File: config.mk
export PLATFORM = asap7
export DESIGN_NAME = openneuro_tx_mii_framer
export DESIGN_NICKNAME = d
export VERILOG_FILES = /design/src/rtl/openneuro_tx_mii_framer.sv
export SDC_FILE = /design/constraint.sdc
export NUM_CORES = 1
export LEC_CHECK = 0
export BUFFER_PORTS_ARGS = -buffer_cell BUFx2_ASAP7_75t_R
export CORE_ASPECT_RATIO = 0.8
export CORE_MARGIN = 1
export CORE_UTILIZATION = 25
export CORNER = TC
export CTS_BUF_LIST = BUFx2_ASAP7_75t_R
export DETAILED_ROUTE_END_ITERATION = 16
export REMOVE_ABC_BUFFERS = 1
export SLEW_MARGIN = 20
export SYNTH_ARGS = -nofsm -noshare
export SYNTH_HDL_FRONTEND = slang
export SYNTH_SLANG_ARGS = --single-unit
File: constraint.sdc
# times in ps, capacitances in fF
create_clock -name clk -period 589 [get_ports clk]
set_input_delay 29.45 -clock clk [delete_from_list [all_inputs] [get_ports clk]]
set_output_delay 29.45 -clock clk [all_outputs]
set_load 2 [all_outputs]
File: src/rtl/openneuro_tx_mii_framer.sv
// TX framer: pops 32-bit payload words and emits preamble/SFD, payload nibbles, optional FCS (OPENNEURO_TX_FCS_EN) and IFG on a 4-bit MII.
// Latency: first preamble nibble one cycle after the IDLE start decision; payload follows SFD with no bubble.
// Backpressure: s_ready pulses only on the SFD-high or word-final nibble; a missing word aborts the frame (underrun).
module openneuro_tx_mii_framer #(
    parameter int PREAMBLE_BYTES = 7,
    parameter int IFG_BYTES      = 12
) (
    input  logic        clk,
    input  logic        rst,
    input  logic        tx_enable,
    input  logic [31:0] s_data,
    input  logic        s_valid,
    input  logic        s_last,
    input  logic [1:0]  s_bytes,
    output logic        s_ready,
    output logic [3:0]  mii_txd,
    output logic        mii_tx_en,
    output logic        busy,
    output logic        frame_done,
    output logic        underrun,
    output logic [15:0] tx_frames
);

`ifdef OPENNEURO_TX_FCS_EN
    typedef enum logic [2:0] {IDLE, PRE, DATA, FCS, IFG} state_t;
`else
    typedef enum logic [1:0] {IDLE, PRE, DATA, IFG} state_t;
`endif

    localparam logic [8:0] PRE_LAST = 9'(2 * PREAMBLE_BYTES + 1);
    localparam logic [8:0] IFG_LAST = 9'(2 * IFG_BYTES - 1);

    state_t      state, state_d;
    logic [8:0]  cnt, cnt_d;
    logic [31:0] hold;
    logic        hold_last;
    logic [2:0]  last_nib, last_nib_d;
    logic        underrun_q;
    logic [15:0] tx_frames_q;
    logic        load, done, abort;
    logic [3:0]  data_nib;

    assign data_nib = hold[{cnt[2:0], 2'b00} +: 4];

`ifdef OPENNEURO_TX_FCS_EN
    logic [31:0] crc;
    logic [3:0]  fcs_nib;

    function automatic logic [31:0] crc_nib(input logic [31:0] c, input logic [3:0] d);
        logic [31:0] r;
        r = c;
        for (int i = 0; i < 4; i++) begin
            if (r[0] ^ d[i]) r = (r >> 1) ^ 32'hEDB88320;
            else             r = r >> 1;
        end
        return r;
    endfunction

    assign fcs_nib = ~crc[{cnt[2:0], 2'b00} +: 4];

    always_ff @(posedge clk or posedge rst) begin
        if (rst)                crc <= '1;
        else if (state == PRE)  crc <= '1;
        else if (state == DATA) crc <= crc_nib(crc, data_nib);
    end
`endif

    // Last-word nibble index: 2*bytes-1, with s_bytes==0 meaning a full word.
    always_comb begin
        last_nib_d = 3'd7;
        if (s_last) begin
            case (s_bytes)
                2'd1:    last_nib_d = 3'd1;
                2'd2:    last_nib_d = 3'd3;
                2'd3:    last_nib_d = 3'd5;
                default: last_nib_d = 3'd7;
            endcase
        end
    end

    always_comb begin
        state_d   = state;
        cnt_d     = cnt + 9'd1;
        load      = 1'b0;
        done      = 1'b0;
        abort     = 1'b0;
        s_ready   = 1'b0;
        mii_txd   = 4'h0;
        mii_tx_en = 1'b0;
        case (state)
            IDLE: begin
                cnt_d = '0;
                if (tx_enable && s_valid) state_d = PRE;
            end
            PRE: begin
                mii_tx_en = 1'b1;
                mii_txd   = (cnt == PRE_LAST) ? 4'hD : 4'h5;
                if (cnt == PRE_LAST) begin
                    s_ready = 1'b1;
                    cnt_d   = '0;
                    if (s_valid) begin
                        load    = 1'b1;
                        state_d = DATA;
                    end else begin
                        abort   = 1'b1;
                        state_d = IFG;
                    end
                end
            end
            DATA: begin
                mii_tx_en = 1'b1;
                mii_txd   = data_nib;
                if (cnt[2:0] == last_nib) begin
                    cnt_d = '0;
                    if (hold_last) begin
`ifdef OPENNEURO_TX_FCS_EN
                        state_d = FCS;
`else
                        done    = 1'b1;
                        state_d = IFG;
`endif
                    end else begin
                        s_ready = 1'b1;
                        if (s_valid) begin
                            load = 1'b1;
                        end else begin
                            abort   = 1'b1;
                            state_d = IFG;
                        end
                    end
                end
            end
`ifdef OPENNEURO_TX_FCS_EN
            FCS: begin
                mii_tx_en = 1'b1;
                mii_txd   = fcs_nib;
                if (cnt[2:0] == 3'd7) begin
                    done    = 1'b1;
                    cnt_d   = '0;
                    state_d = IFG;
                end
            end
`endif
            IFG: begin
                if (cnt == IFG_LAST) begin
                    cnt_d   = '0;
                    state_d = IDLE;
                end
            end
            default: begin
                cnt_d   = '0;
                state_d = IDLE;
            end
        endcase
    end

    always_ff @(posedge clk or posedge rst) begin
        if (rst) begin
            state       <= IDLE;
            cnt         <= '0;
            hold        <= '0;
            hold_last   <= 1'b0;
            last_nib    <= '0;
            underrun_q  <= 1'b0;
            tx_frames_q <= '0;
        end else begin
            state      <= state_d;
            cnt        <= cnt_d;
            underrun_q <= abort;
            if (load) begin
                hold      <= s_data;
                hold_last <= s_last;
                last_nib  <= last_nib_d;
            end
            if (done) tx_frames_q <= tx_frames_q + 16'd1;
        end
    end

    assign busy       = (state != IDLE);
    assign frame_done = done;
    assign underrun   = underrun_q;
    assign tx_frames  = tx_frames_q;

endmodule
==> reports/results.txt <==
Slew headroom = 47.2%
# rows = 46
Worst path max stage delay = 127 ps
Buffers & Inverters on Critical Path = 2
Yosys top cell area share = 48.4%
GRT Max-Usage Layer = M2
Worst slew pin tran = 169 ps
Area growth, synth to finish = 29.4%
Syn Inst Count = 354
Detailed router's first-iteration violation count = 33
Critical path capture point type = primary output
Int Pwr = 213 uW
Fin area = 64.8 um^2
Reg-to-reg slack, setup = 168 ps
M4 GRT Util = 2.20%
Post-synthesis compound-gate area fraction = 20.8%
Ranking of synthesized cells by area = DFFASRHQNx1, OA21x2, AO21x1, INVx1, XNOR2x2
Post-layout minimum cycle time = 435 ps
Sequential share of the synthesized area = 48.4%
Final Hold Vio Count = 0
GRT overflow = 0
First-pass GRT wire length = 1640 um
Nets@finish = 582
End-of-flow core utilization = 33.1%
Final Setup Violations = 0
Initial core utilization = 25.6%
Fraction of registers with async set/reset = 100%
Worst-Skew Late Latency = 63 ps
Synth Flop Type = DFFASRHQNx1
Fin Setup TNS = 0 ps
TritonCTS clock tree = done
N_diodes = 0
Worst R2R Path Depth = 6
CP Class = register to primary output
Antenna Violating Nets Remaining = 0
CP Cell Sequence = NOR3x1, AND4x1, AO32x1, BUFx3, BUFx2
Clk sinks = 64
F_max = 2.30 GHz
GRT Overall Usage = 4.84%
M3 GRT Util = 9.20%
RSZ-0062 raised after global routing = no
Sw Share = 39.7%
CP arrival = 406 ps
Status = complete, no violations
Static Leak = 48.2 nW
Peak supply drop = 1.56 mV
Count of different cell masters after synthesis = 30
Clock buffer depth = 2
Clock share of power = 18.5%
Adder-Cell Fraction of Synth Area = 0%
Pre-Repair DR Iteration Count = 3
DR WL/cell = 1.60 um
Cell depth of the worst setup path = 5
DRC = 0
Max Cap Viol = 0
Leading area contributor after synthesis = DFFASRHQNx1
Worst reg2reg endpoint = hold_last
Ports = 64
Crit path required time = 560 ps
DR WL M4 = 79 um
Fin crit share = 73.9%
Critical Path Start = cnt[1]
Synth warn = 1
M2 WL = 445 um
GP Congestion = 0.544
DR WL M3 = 468 um
Cell family with most CP delay = flip-flops
Avg Cell Area, Syn = 0.142 um^2
Placed inst area = 58.7 um^2
Comb pwr share = 45.0%
Simple-gate area share of the yosys netlist = 15.6%
Clock tree root buffer cell = BUFx2
Hold Path Class = input port to register
CP max-delay cell = DFFASRHQNx1
Reg power frac = 36.5%
WHS = 13.9 ps
Seq cells post-synth = 64
Final WL = 1020 um
Die Ht = 14.7 um
Worst-path fanout max = 37
P per Cell Area = 5460 nW/um^2
Share of layout cells above drive strength 1 = 43.2%
Number of global-route vias before repair = 3506
Register clock-pin slew on the reported worst setup and hold paths = 35 ps
GR Layer Usage M2 = 11.1%
Die Area = 261 um^2
TritonCTS Buffers = 9
Post-Route Skew = 5.68 ps
Sw Pwr = 141 uW
Vias = 3669
Main combinational cell family by area after synthesis = compound AO/OA/AOI/OAI gates
Startpoint type of the worst setup path = register
Post-Syn Area = 50.1 um^2
Post-DP HPWL = 751 um
Max H-tree Level = 3
PortBufs = 63
Post-synthesis xor/xnor area fraction = 6.17%
CP Capture Point = s_ready
FF-to-FF Start = state[1]
Chip Width = 17.8 um
Largest net degree at the start of global routing = 39
Core Area = 196 um^2
Via density = 5.73
Slew Viols, Final = 0
## metal layers
layer / vias to the layer above / part of all wire (%)
M1: 1475 / -
M2: 2005 / 44
M3: 153 / 46
M4: 36 / 7.7
M5: 0 / 2.7
M6: 0 / 0
M7: - / 0
## power groups by stage
stage,combinational [mW],clock (mW),sequential [mW]
after floorplan,0.119,0,0.138
after global placement,0.151,0,0.132
after detailed placement,0.152,0,0.132
after CTS,0.159,0.0673,0.129
after global routing,0.168,0.0713,0.131
final,0.159,0.0656,0.129
## worst register-to-register path, delay by kind of cell, from the launching register on
kind	cells	stage delay, ps
AO/OA/AOI/OAI	2	114
AND/OR/NAND/NOR	2	118
flip-flops	1	88
buffers and inverters	2	86
## placed cells by master, fill, tap and decap left out, types with 11 or more instances in the layout
master and count:
BUFx2 143, INVx1 60, OA21x2 41, AO21x1 43, OA211x2 15, XNOR2x2 11, DFFASRHQNx1 64, TIEHIx1 64
NAND2x1 20, OR3x1 17
## worst min-delay path by stage
| stage | to | depth (start not counted) | startpoint | slack [ps] |
|---|---|---|---|---|
| after floorplan | hold[0] | 1 | s_data[0] | 40 |
| after global placement | hold[4] | 2 | s_data[4] | 57 |
| final | hold[25] | 4 | s_data[25] | 14 |
| after detailed placement | hold[6] | 2 | s_data[6] | 57 |
| after CTS | hold[3] | 3 | s_data[3] | 0.4 |
| after global routing | hold[0] | 4 | s_data[0] | 9 |
## through the flow
| step | cells | power (mW) | setup slack [ps] |
|---|---|---|---|
| 2_1_floorplan | 396 | 0.257 | 30.6 |
| 3_3_place_gp | 555 | 0.283 | 186 |
| 3_5_place_dp | 555 | 0.284 | 176 |
| 4_1_cts | 633 | 0.356 | 158 |
| 5_1_grt | 640 | 0.370 | 132 |
| 6_report | 640 | 0.354 | 154 |
## flip-flops by register name, summed over array words and instances, names as in the netlist
| name | count |
|---|---|
| hold | 32 |
| tx_frames | 16 |
| cnt | 9 |
| last_nib | 3 |
| state | 2 |
| hold_last | 1 |
| underrun | 1 |
## timing repair
item,4_1_cts,5_1_grt
setup endpoints to repair,0,0
resized for setup,0,0
setup buffers,0,0
hold buffers,62,7
hold endpoints to repair,41,7
## cells in the mapped netlist, types with 5 or more instances
library cell and number:
BUFx3 7, DFFASRHQNx1 64, BUFx2 11, NOR2x1 8
INVx1 61, XOR2x2 5, OR4x1 7, NAND2x1 20
AND3x1 9, OA21x2 41, AND4x1 5, OA211x2 15
AO21x1 43, XNOR2x2 11, AND2x2 8, OR3x1 17
## final cells by class
cell class	instances	area (um^2)
clock inverters	5	0.306
tie cells	64	2.80
flip-flops and latches	64	24.3
fillers	952	131
clock buffers	11	0.802
multi-input cells	207	21.3
inverters	61	2.68
repair buffers	136	9.97
well taps	92	2.68
## kinds of logic after synthesis
family	Yosys count
flops	64
buf+inv	82
compound gates	105
other cells	1
simple gates	83
xor+xnor	19
Power figures use the tool's default switching activity.
